## src/rtl/ntt_pkg.sv

```systemverilog
// ntt_pkg: shared constants, mode encoding and Barrett helpers for the ML-KEM NTT butterfly datapath
package ntt_pkg;
    localparam int NTT_DW  = 12;
    localparam int NTT_Q   = 3329;
    localparam int INV2    = 1665;
    localparam int LATENCY = 4;
    typedef enum logic {MODE_NTT = 1'b0, MODE_INTT = 1'b1} mode_e;
    function automatic int barrett_k(input int dw);
        return 2 * dw + 2;
    endfunction
    function automatic longint unsigned barrett_m(input int q, input int dw);
        return longint'((longint'(1) << barrett_k(dw)) / longint'(q));
    endfunction
    localparam int              BARRETT_K = barrett_k(NTT_DW);
    localparam longint unsigned BARRETT_M = barrett_m(NTT_Q, NTT_DW);
endpackage

```

## src/rtl/mod_mul_barrett.sv

```systemverilog
// mod_mul_barrett: two-stage (a*b) mod Q; stage 1 registers the full product, stage 2 the Barrett-reduced result.
// Ports: clk; i_en shared pipeline enable; i_a, i_b operands < Q; o_t result in [0, Q), valid two enabled edges later.
module mod_mul_barrett import ntt_pkg::*; #(
    parameter int DW = NTT_DW,
    parameter int Q  = NTT_Q
) (
    input  logic          clk,
    input  logic          i_en,
    input  logic [DW-1:0] i_a,
    input  logic [DW-1:0] i_b,
    output logic [DW-1:0] o_t
);
    localparam int              K  = barrett_k(DW);
    localparam int              PW = 2 * DW + K;
    localparam logic [PW-1:0]   M  = PW'(barrett_m(Q, DW));
    localparam logic [2*DW-1:0] QW = (2*DW)'(Q);
    logic [2*DW-1:0] r_p, w_q, w_r;
    logic [PW-1:0]   w_pm;
    logic [DW-1:0]   r_t;
    // K = 2*DW+2 keeps the quotient estimate at most one short, so one subtract suffices
    always_comb begin
        w_pm = PW'(r_p) * M;
        w_q  = (2*DW)'(w_pm >> K);
        w_r  = r_p - w_q * QW;
    end
    always_ff @(posedge clk)
        if (i_en) begin
            r_p <= {{DW{1'b0}}, i_a} * {{DW{1'b0}}, i_b};
            r_t <= w_r >= QW ? DW'(w_r - QW) : DW'(w_r);
        end
    assign o_t = r_t;
endmodule

```

## src/rtl/bu_ntt_pipe.sv

```systemverilog
// bu_ntt_pipe: multi-lane pipelined NTT/INTT butterfly with valid/ready flow control and a global stall.
// Ports: clk, rst (sync, active-high); in_valid/in_ready/in_mode/in_half/in_a/in_b/in_w input beat (lane 0 in LSBs);
//        out_valid/out_ready/out_a/out_b/out_mode output beat; busy = any stage holds a valid beat.
module bu_ntt_pipe import ntt_pkg::*; #(
    parameter int LANES = 1,
    parameter int DW    = NTT_DW,
    parameter int Q     = NTT_Q
) (
    input  logic              clk,
    input  logic              rst,
    input  logic              in_valid,
    output logic              in_ready,
    input  logic              in_mode,
    input  logic              in_half,
    input  logic [LANES*DW-1:0] in_a,
    input  logic [LANES*DW-1:0] in_b,
    input  logic [LANES*DW-1:0] in_w,
    output logic              out_valid,
    input  logic              out_ready,
    output logic [LANES*DW-1:0] out_a,
    output logic [LANES*DW-1:0] out_b,
    output logic              out_mode,
    output logic              busy
);
    localparam logic [DW:0] QE = (DW+1)'(Q);
    logic       w_en;
    logic [4:0] r_v, r_mode;
    logic [3:0] r_half;
    function automatic logic [DW-1:0] mod_add(input logic [DW-1:0] x, input logic [DW-1:0] y);
        logic [DW:0] s;
        s = {1'b0, x} + {1'b0, y};
        return s >= QE ? DW'(s - QE) : DW'(s);
    endfunction
    function automatic logic [DW-1:0] mod_sub(input logic [DW-1:0] x, input logic [DW-1:0] y);
        return x >= y ? x - y : DW'({1'b0, x} + QE - {1'b0, y});
    endfunction
    // x * 2^-1 mod Q without a multiplier: odd values borrow one Q to become even
    function automatic logic [DW-1:0] halve(input logic [DW-1:0] x);
        return x[0] ? DW'(({1'b0, x} + QE) >> 1) : x >> 1;
    endfunction
    // whole pipeline freezes on output backpressure; bubbles are not compressed
    assign w_en      = !(r_v[4] && !out_ready);
    assign in_ready  = w_en;
    assign out_valid = r_v[4];
    assign out_mode  = r_mode[4];
    assign busy      = |r_v;
    always_ff @(posedge clk)
        if (rst) begin
            r_v    <= '0;
            r_mode <= '0;
            r_half <= '0;
        end else if (w_en) begin
            r_v    <= {r_v[3:0], in_valid};
            r_mode <= {r_mode[3:0], in_mode};
            r_half <= {r_half[2:0], in_half};
        end
    for (genvar g = 0; g < LANES; g++) begin : g_lane
        logic [DW-1:0] r_a0, r_b0, r_w0, r_a1, r_w1, r_x1, r_s1, r_a2, r_s2, r_a3, r_s3, r_oa, r_ob, w_t;
        always_ff @(posedge clk)
            if (w_en) begin
                r_a0 <= in_a[g*DW +: DW];
                r_b0 <= in_b[g*DW +: DW];
                r_w0 <= in_w[g*DW +: DW];
                r_a1 <= r_a0;
                r_w1 <= r_w0;
                r_s1 <= mod_add(r_a0, r_b0);
                r_x1 <= r_mode[0] == MODE_INTT ? mod_sub(r_a0, r_b0) : r_b0;
                r_a2 <= r_a1;
                r_s2 <= r_s1;
                r_a3 <= r_a2;
                r_s3 <= r_s2;
            end
        mod_mul_barrett #(.DW(DW), .Q(Q)) u_mul (
            .clk  (clk),
            .i_en (w_en),
            .i_a  (r_w1),
            .i_b  (r_x1),
            .o_t  (w_t)
        );
        // output registers load only real beats so they hold the last result between beats
        always_ff @(posedge clk)
            if (rst) begin
                r_oa <= '0;
                r_ob <= '0;
            end else if (w_en && r_v[3]) begin
                r_oa <= r_mode[3] == MODE_INTT ? (r_half[3] ? halve(r_s3) : r_s3) : mod_add(r_a3, w_t);
                r_ob <= r_mode[3] == MODE_INTT ? (r_half[3] ? halve(w_t) : w_t) : mod_sub(r_a3, w_t);
            end
        assign out_a[g*DW +: DW] = r_oa;
        assign out_b[g*DW +: DW] = r_ob;
    end
endmodule

```

## config.mk

```make
export PLATFORM = ihp-sg13g2
export DESIGN_NAME = bu_ntt_pipe
export DESIGN_NICKNAME = d
export VERILOG_FILES = /design/src/rtl/ntt_pkg.sv /design/src/rtl/mod_mul_barrett.sv /design/src/rtl/bu_ntt_pipe.sv
export SDC_FILE = /design/constraint.sdc
export NUM_CORES = 1
export LEC_CHECK = 0
export BUFFER_PORTS_ARGS = -buffer_cell sg13g2_buf_2
export CAP_MARGIN = 10
export CORE_ASPECT_RATIO = 1.5
export CORE_MARGIN = 20
export CORE_UTILIZATION = 30
export DETAILED_ROUTE_END_ITERATION = 8
export PLACE_DENSITY = 0.53
export SYNTH_ARGS = -nofsm -noshare
export SYNTH_HDL_FRONTEND = slang
export SYNTH_SLANG_ARGS = --single-unit
```

## constraint.sdc

```tcl
create_clock -name clk -period 10 [get_ports clk]
set_input_delay 0.5 -clock clk [delete_from_list [all_inputs] [get_ports clk]]
set_output_delay 0.5 -clock clk [all_outputs]
set_load 0.01 [all_outputs]
```

* Word-level counts from Yosys, hierarchy flattened *
Index checks and enable logic that the tools add are counted.

cells by class
  reduce and logical (&&, ||, !) cells = 5
  multiply operators = 3
  muxes and demuxes = 12
  order comparisons = 5
  add/subtract/negate cells = 14

operator list
  operator                                                              number
  2-to-1 mux 12 bit                                                     12
  subtractor 12 bit                                                     4
  multiplier 24 x 14 -> 38 bit (second input constant)                  1
  subtractor 12 bit (second input constant)                             3
  adder 12 x 12 -> 13 bit                                               2
  adder 12 x 12 -> 13 bit (second input constant)                       2
  greater-or-equal comparator 13 x 12 -> 1 bit (second input constant)  2
  adder 12 bit (second input constant)                                  2
  greater-or-equal comparator 12 bit                                    2
  greater-or-equal comparator 24 x 12 -> 1 bit (second input constant)  1
  multiplier 12 x 12 -> 24 bit                                          1
  multiplier 13 x 12 -> 24 bit (second input constant)                  1
  subtractor 24 bit                                                     1
  OR reduction 5 bit                                                    1
  logical AND 1 bit                                                     2
  logical NOT 1 bit                                                     2

word-level totals
  bits in registers = 206
  output and inout port bits = 28
  word-level logic and storage cells = 57

* Longest topological paths before layout *
Gate-level depths: netlist of run 1.

  depth after elaboration = 5
  gate-level depth with buffers = 49
  mapped depth without buffers = 33

* Hierarchy *
A second synthesis of run 1 with hierarchy kept.

second synthesis, totals
  cells, all modules = 5230
  area, all modules = 61291.3 um^2

modules (own cells, without submodules)
  module           times used  cells each  area an instance (um^2)
  mod_mul_barrett  1           3743        40032.9
  bu_ntt_pipe      1           1487        21258.4

* Worst setup path after synthesis of run 1 *
No wires, ideal clock.

  path kind = register -> register
  from = register g_lane[0].u_mul.r_p[8]
  to = register g_lane[0].u_mul.r_t[2]
  clock period less this slack = 5.020 ns
  setup time = 0.121 ns
  data required time = 9.879 ns
  data arrival time = 4.899 ns
  buffers on the path = 10
  setup slack = 4.980 ns
  cell stages (with the launch flop) = 44
  cells stage by stage = dfrbpq_1 -> buf_16 -> buf_16 -> nor2b_2 -> buf_8 -> a21o_1 -> a221oi_1 -> xor2_1 -> xnor2_1 -> xnor2_1 -> xor2_1 -> xnor2_1 -> o21ai_1 -> nand2_1 -> mux2_1 -> a22oi_1 -> a22oi_1 -> a221oi_1 -> (+8 left out) -> a22oi_1 -> buf_4 -> nand2_1 -> a221oi_1 -> or3_1 -> buf_4 -> a22oi_1 -> buf_4 -> nor3_1 -> nand3b_1 -> a21o_1 -> buf_4 -> nand2_2 -> buf_8 -> a22oi_1 -> o21ai_1 -> xnor2_1 -> a21oi_2

on the way
  cells in the longest elaborated chain, start to end = 5
  elaborated cells on any way between the ends = 6
  those cells by class = add/sub: 2; mul: 2; order compare: 1; mux: 1

RTL lines
  item                                                                               line                   RTL
  start: declaration                                                                 mod_mul_barrett.sv:17  logic [2*DW-1:0] r_p, w_q, w_r;
  start signal: assignment                                                           mod_mul_barrett.sv:28  r_p <= {{DW{1'b0}}, i_a} * {{DW{1'b0}}, i_b};
  multiplier 24 x 14 -> 38 bit                                                       mod_mul_barrett.sv:22  w_pm = PW'(r_p) * M;
  multiplier 13 x 12 -> 24 bit                                                       mod_mul_barrett.sv:24  w_r = r_p - w_q * QW;
  subtractor 24 bit (*)                                                              mod_mul_barrett.sv:24
  greater-or-equal comparator 24 x 12 -> 1 bit or subtractor 12 bit (tied branches)  mod_mul_barrett.sv:29  r_t <= w_r >= QW ? DW'(w_r - QW) : DW'(w_r);
  2-to-1 mux 12 bit (*)                                                              mod_mul_barrett.sv:29
  end signal: assignment                                                             mod_mul_barrett.sv:29
  end: declaration                                                                   mod_mul_barrett.sv:19  logic [DW-1:0] r_t;

Mark *: on every way between the ends. The rest lies on a longest branch, timed or not.
A chain may end at the register's enable or synchronous reset.

* Final worst setup path of run 1 *
  from = register g_lane[0].u_mul.r_p[4]
  to = register g_lane[0].u_mul.r_t[7]

Same word-level chain as after synthesis.

==> results of run 1 <==
==> worst max-delay path, delay by kind of cell (launching register included) <==
kind,cells,cell delay [ns]
AO/OA/AOI/OAI,16,2.86
AND/OR/NAND/NOR,10,1.49
buffers and inverters,8,1.41
XOR/XNOR,3,0.64
multiplexers,2,0.37
flip-flops,1,0.30
==> layout make-up <==
class                   count  share of cell area
multi-input cells        4036              0.7086
flip-flops and latches    206              0.1717
clock buffers              33             0.02547
repair buffers            427             0.05486
tie cells                 206             0.02544
clock inverters             1           0.0001235
inverters                 145             0.01377
==> how the worst max path moves through the flow <==
stage	from	end	slack, ns
global route	g_lane[0].u_mul.r_p[4]	g_lane[0].u_mul.o_t[7]	2.24
CTS	g_lane[0].u_mul.r_p[4]	g_lane[0].u_mul.o_t[7]	2.93
detailed placement	g_lane[0].u_mul.r_p[4]	g_lane[0].u_mul.o_t[7]	2.98
finish	g_lane[0].u_mul.r_p[4]	g_lane[0].u_mul.o_t[7]	2.77
global placement	g_lane[0].u_mul.r_p[8]	g_lane[0].u_mul.o_t[7]	3.05
floorplan	g_lane[0].u_mul.r_p[8]	g_lane[0].u_mul.o_t[2]	4.98
==> routing by layer <==
metal	up-vias	routed length [um]	GRT usage
Metal5	-	26	0
Metal3	1355	49070	0.09476
Metal1	16680	-	-
Metal4	8	13060	0.008454
Metal2	15160	79750	0.2194
==> logic make-up after synthesis <==
group	count (synthesis)	synth area share
compound gates	1228	0.2101
simple gates	1971	0.2889
flops	206	0.1739
mux	145	0.04539
xor+xnor	692	0.1730
buf+inv	714	0.1086
other cells	1	0.0001250
==> cell usage in the layout (no fill, tap or decap), types with 14 or more instances in the layout <==
master / netlist / final
a22oi_1: 102 / 102
nor4_1: 40 / 40
nor3_1: 97 / 97
and4_1: 14 / 14
or3_1: 24 / 24
or2_1: 118 / 118
buf_1: 415 / 358
nor2b_1: 115 / 115
tiehi: 1 / 206
nand3b_1: 40 / 40
a21oi_1: 417 / 417
xnor2_1: 518 / 518
nand3_1: 117 / 117
a221oi_1: 93 / 93
buf_2: 67 / 69
nand4_1: 38 / 38
dfrbpq_1: 206 / 206
a21o_1: 92 / 92
o21ai_1: 518 / 518
nor2_1: 441 / 441
inv_1: 136 / 136
nand2_1: 581 / 581
mux2_1: 143 / 143
buf_16: 7 / 33
and3_1: 22 / 22
and2_1: 132 / 132
xor2_1: 174 / 174
nand2b_1: 150 / 150
==> stage by stage <==
step,util,worst slack (ns),cells,cell area [sq um]
6_report,0.3075,2.772,5054,58770
5_1_grt,0.3075,2.235,5054,58770
4_1_cts,0.3075,2.927,5054,58770
3_3_place_gp,0.2997,3.051,5020,57270
3_5_place_dp,0.2997,2.980,5020,57270
2_1_floorplan,-,4.980,5162,59540
==> summary.txt, run 1 <==
Clk pin slew, worst setup/hold paths: 0.04 ns
FF-to-FF setup slack: 2.77 ns
clk sink count: 206
layout cell share with drive strength beyond 1: 0.03027
Synth cell types: 43
FF-to-FF path depth: 39
CP Class: register to register
Starting Density: 0.3038
worst skew pair latency: 0.28 ns
Tap Count: 0
CTS Buf Count: 31
CP max FO: 8
Startpoint Class: register
TritonCTS clock tree: done
I/O Buffers: 69
Fin Clk Skew: 0.02145 ns
Yosys reg bits: 206
FF/Latch Area: 10090 sq um
global route overflow: 0
hold_sp: g_lane[0].r_w0[10]
first-pass GRT wire length: 213100 um
Total Routing Usage GR: 0.07731
hold_buf cts: 0
RR Endpoint: g_lane[0].u_mul.o_t[7]
area leader, netlist: dfrbpq_1
vias in the first global route: 30280
CTS Root Cell: buf_16
Hold Path Class: register to register
Commonest cells post-synth: 581 x nand2_1, 518 x o21ai_1, 518 x xnor2_1
Largest Register: g_lane.u_mul.r_p
Hold Path Sink: g_lane[0].r_w1[10]
Worst setup EP type: register
CP arrival: 7.37 ns
setup_tns: 0 ns
Post-CTS Setup Bufs: 0
Vias: 33200
die width: 399.2 um
I/O pins: 70
Residual DRC: 0
Tcrit/Tclk final: 0.7228
ANT nets after route: 0
Die Area: 231000 sq um
clk buf depth: 3
Largest stage delay, worst path: 0.37 ns
Max Freq: 138.4 MHz
H-tree levels: 2
wire per inst: 28.08 um
Synth Cell Area: 58050 sq um
yosys warns: 1
Max stage delay cell, worst path: xnor2_1
cell mode on critical path: buf_1
status: complete, no violations
post-DR vias/cell: 6.568
hold_ws: 0.2774 ns
CTS-repair resized insts: 0
fill count: 13300
# diodes: 0
pins over their fanout limit: 0
top_reg_cell synth: dfrbpq_1
height of the die: 578.8 um
Core ar.: 191100 sq um
Slew Viols, Final: 0
largest net degree at the start of global routing: 9
Worst Hold Depth: 2
synthesized instance count: 4957
floorplan row count: 141
drt initial violations: 2370
max reg flops: 24
worst endpoint required time: 10.14 ns
minimum clock period: 7.228 ns
Seq/Total Area, Yosys: 0.1739
RSZ-0062 raised after global routing: false
syn avg cell area: 11.71 sq um
Synth area leaders: dfrbpq_1 17%, xnor2_1 13%, o21ai_1 8.1%
Slew @ Worst Pin: 0.6009 ns
Max-Cap Viols: 0
Final Wtd Congestion: 0.5011
initial antenna violation count: 0
Multi-input gate area: 41650 sq um
count leader, synth: nand2_1
final hold vios: 0
top cell type's share of synthesized area: 0.1739
HPWL after detailed placement: 119600 um
final-report setup violation count: 0
relative slew slack: 0.7603
r2r startpoint: g_lane[0].u_mul.r_p[4]
final WL: 141900 um
area grow syn2layout: 1.238%
Nets: 5095
Pre-antenna DRT Iters: 5
Power of run 1 is left out: the tool's default activity adds up to more than one toggle a clock period on the data nets, which glitch-free logic cannot reach.
==> run 2: changes to the inputs <==
--- a/config.mk
+++ b/config.mk
@@ -5,13 +5,14 @@
 export SDC_FILE = /design/constraint.sdc
 export NUM_CORES = 1
 export LEC_CHECK = 0
+export ABC_AREA = 1
 export BUFFER_PORTS_ARGS = -buffer_cell sg13g2_buf_2
 export CAP_MARGIN = 10
 export CORE_ASPECT_RATIO = 1.5
 export CORE_MARGIN = 20
 export CORE_UTILIZATION = 30
 export DETAILED_ROUTE_END_ITERATION = 8
-export PLACE_DENSITY = 0.53
+export PLACE_DENSITY = 0.55
 export SYNTH_ARGS = -nofsm -noshare
 export SYNTH_HDL_FRONTEND = slang
 export SYNTH_SLANG_ARGS = --single-unit
==> constraint.sdc (replaced) <==
create_clock -name clk -period 6.15 [get_ports clk]
set_input_delay 0.3075 -clock clk [delete_from_list [all_inputs] [get_ports clk]]
set_output_delay 0.3075 -clock clk [all_outputs]
set_load 0.01 [all_outputs]
==> run 2 against run 1 <==
Effect of this change:
- global-route usage fell by 0.95 points
- non-clock buffer count down 199
- first-iteration DRC count shrank 49%
- cell count shrank 9.3%
- routed wire length fell by 27%
- synthesized cell count shrank 12%
- die area decreased by 16%
- largest cell class unchanged
- clock skew decreased by 0.012 ns
- via count is 22% lower
- critical path depth increased by 19
- worst hold slack got worse by 0.051 ns
==> summary.txt, run 2 <==
status: complete, no violations
I/O Buffers: 69 (unchanged)
Die Area: 195200 sq um (-16%)
Max stage delay cell, worst path: dfrbpq_2
CTS Buf Count: 31 (unchanged)
post-DR vias/cell: 5.658 (-14%)
Starting Density: 0.3027 (-0.001078)
max reg flops: 24 (unchanged)
Residual DRC: 0 (unchanged)
Synth Cell Area: 48250 sq um (-17%)
Worst Hold Depth: 3 (+1)
H-tree levels: 2 (unchanged)
CTS Root Cell: buf_16
dpl ws: 0.3100 ns (-2.670 ns)
Commonest cells post-synth: 871 x nand2_1, 496 x inv_1, 416 x nor2_1
FF-to-FF path depth: 58 (+49%)
Slew @ Worst Pin: 0.3894 ns (-0.2115 ns)
Tap Count: 0 (unchanged)
RR Endpoint: g_lane[0].u_mul.o_t[5]
cell mode on critical path: nand2_2
count leader, synth: nand2_1
ANT nets after route: 0 (unchanged)
CP max FO: 8 (unchanged)
height of the die: 531.2 um (-8.2%)
hold_buf cts: 0 (unchanged)
Total Routing Usage GR: 0.06786 (-0.009460)
Worst setup EP type: register
post-route cell area: 50640 sq um (-14%)
worst endpoint required time: 6.28 ns (-3.86 ns)
Max-Cap Viols: 0 (unchanged)
syn avg cell area: 11.11 sq um (-5.1%)
commonest non-fill, non-tap cell in the layout: nand2_1
hold_sp: in_b[7]
minimum clock period: 5.580 ns (-1.648 ns)
top cell type's share of synthesized area: 0.2092 (+0.03532)
DP Area: 48860 sq um (-15%)
Pre-antenna DRT Iters: 5 (unchanged)
Synth cell types: 37 (-14%)
Slew Viols, Final: 0 (unchanged)
Tcrit/Tclk final: 0.9073 (+0.1845)
relative slew slack: 0.8447 (+0.08435)
pins over their fanout limit: 0 (unchanged)
most frequent cells in the layout: 870 x nand2_1, 496 x inv_1, 413 x nor2_1, 364 x a21oi_1, 346 x xnor2_1
global route overflow: 0 (unchanged)
Largest Register: g_lane.u_mul.r_p
Final Core Density: 0.3177 (+0.01018)
final WL: 104200 um (-27%)
yosys warns: 1 (unchanged)
Synth area leaders: dfrbpq_1 21%, nand2_1 13%, xnor2_1 10%
Yosys reg bits: 206 (unchanged)
Max Freq: 179.2 MHz (+30%)
final hold vios: 0 (unchanged)
area leader, netlist: dfrbpq_1
drt initial violations: 1220 (-49%)
worst skew pair latency: 0.26 ns (-0.02 ns)
die width: 367.4 um (-8.0%)
setup ws final: 0.5704 ns (-2.202 ns)
CP Launch Point: g_lane[0].u_mul.r_p[13]
Seq/Total Area, Yosys: 0.2092 (+0.03532)
layout cell share with drive strength beyond 1: 0.09140 (+0.06113)
FF-to-FF setup slack: 0.57 ns (-2.20 ns)
initial antenna violation count: 1 (+1)
Final Wtd Congestion: 0.4951 (-1.2%)
largest net degree at the start of global routing: 9 (unchanged)
TritonCTS clock tree: done
top_reg_cell synth: dfrbpq_1
Vias: 25940 (-22%)
vias in the first global route: 24540 (-19%)
Fin Clk Skew: 0.008992 ns (-0.01246 ns)
Core ar.: 159400 sq um (-17%)
# diodes: 0 (unchanged)
hold_ws: 0.2265 ns (-0.05086 ns)
I/O pins: 70 (unchanged)
r2r startpoint: g_lane[0].u_mul.r_p[13]
area grow syn2layout: 4.960%
Startpoint Class: register
Nets: 4625 (-9.2%)
clk buf depth: 3 (unchanged)
clk sink count: 206 (unchanged)
Largest stage delay, worst path: 0.24 ns (-0.13 ns)
synthesized instance count: 4343 (-12%)
Hold Path Class: input pin to register
floorplan row count: 129 (-8.5%)
first-pass GRT wire length: 159600 um (-25%)
Clk pin slew, worst setup/hold paths: 0.03 ns (about the same)
CP arrival: 5.71 ns (-1.66 ns)
wire per inst: 22.72 um (-19%)
HPWL after detailed placement: 89990 um (-25%)
CP Class: register to register
final-report setup violation count: 0 (unchanged)
Hold Path Sink: g_lane[0].r_b0[7]
## run 2: cell families (layout without fill, tap and decap cells)
| family | Yosys count | in the layout | synth area share |
|---|---|---|---|
| multiplexers | 30 | 30 | 0.01128 |
| XOR/XNOR | 569 | 569 | 0.1712 |
| flip-flops | 206 | 206 | 0.2092 |
| buffers and inverters | 759 | 795 | 0.1161 |
| other | 1 | 206 | 0.0001504 |
| AO/OA/AOI/OAI | 688 | 688 | 0.1363 |
| AND/OR/NAND/NOR | 2090 | 2090 | 0.3558 |
## run 2: through the flow
stage | std cells | setup TNS (ns)
finish | 4584 | 0
global route | 4584 | -0.02134
CTS | 4565 | 0
detailed placement | 4531 | 0
global placement | 4531 | 0
floorplan | 4548 | 0
## run 2: timing repair
item                                    4_1_cts  5_1_grt
setup buffers                                 0       19
resized for setup                             0       25
endpoints found under the hold margin         0        0
endpoints found under the setup margin        0       12
## run 2: cell type report
cell class	instances	area, sq um
clock buffer	33	1497
clock inverter	1	7.258
fill	11150	108800
inverter	533	3066
multi-input combinational	3377	32570
sequential	206	10110
tie	206	1495
timing repair buffer	228	1891
## run 2: worst max-delay path: cells and delay by family, from the launching register on
family,cells,cell delay (ns)
and+or+nand+nor,46,3.84
buffers and inverters,6,0.69
xor gates and xnor gates,5,0.64
DFF,1,0.24
AOI/OAI and AO/OA,1,0.03
## run 2: per-layer routing
layer	GRT usage	routed length (um)
Metal3	0.08995	37580
Metal5	0	15
Metal2	0.1885	61330
Metal4	0.004025	5222
## run 2: worst max path at each step
stage	endpoint	slack, ns	cells past startpoint
global route	g_lane[0].u_mul.o_t[6]	-0.02	61
detailed placement	g_lane[0].u_mul.o_t[5]	0.31	57
global placement	g_lane[0].u_mul.o_t[5]	0.36	56
finish	g_lane[0].u_mul.o_t[5]	0.57	58
CTS	g_lane[0].u_mul.o_t[5]	0.28	57
floorplan	g_lane[0].u_mul.o_t[10]	1.62	51
Power of run 2 is left out for the same reason.
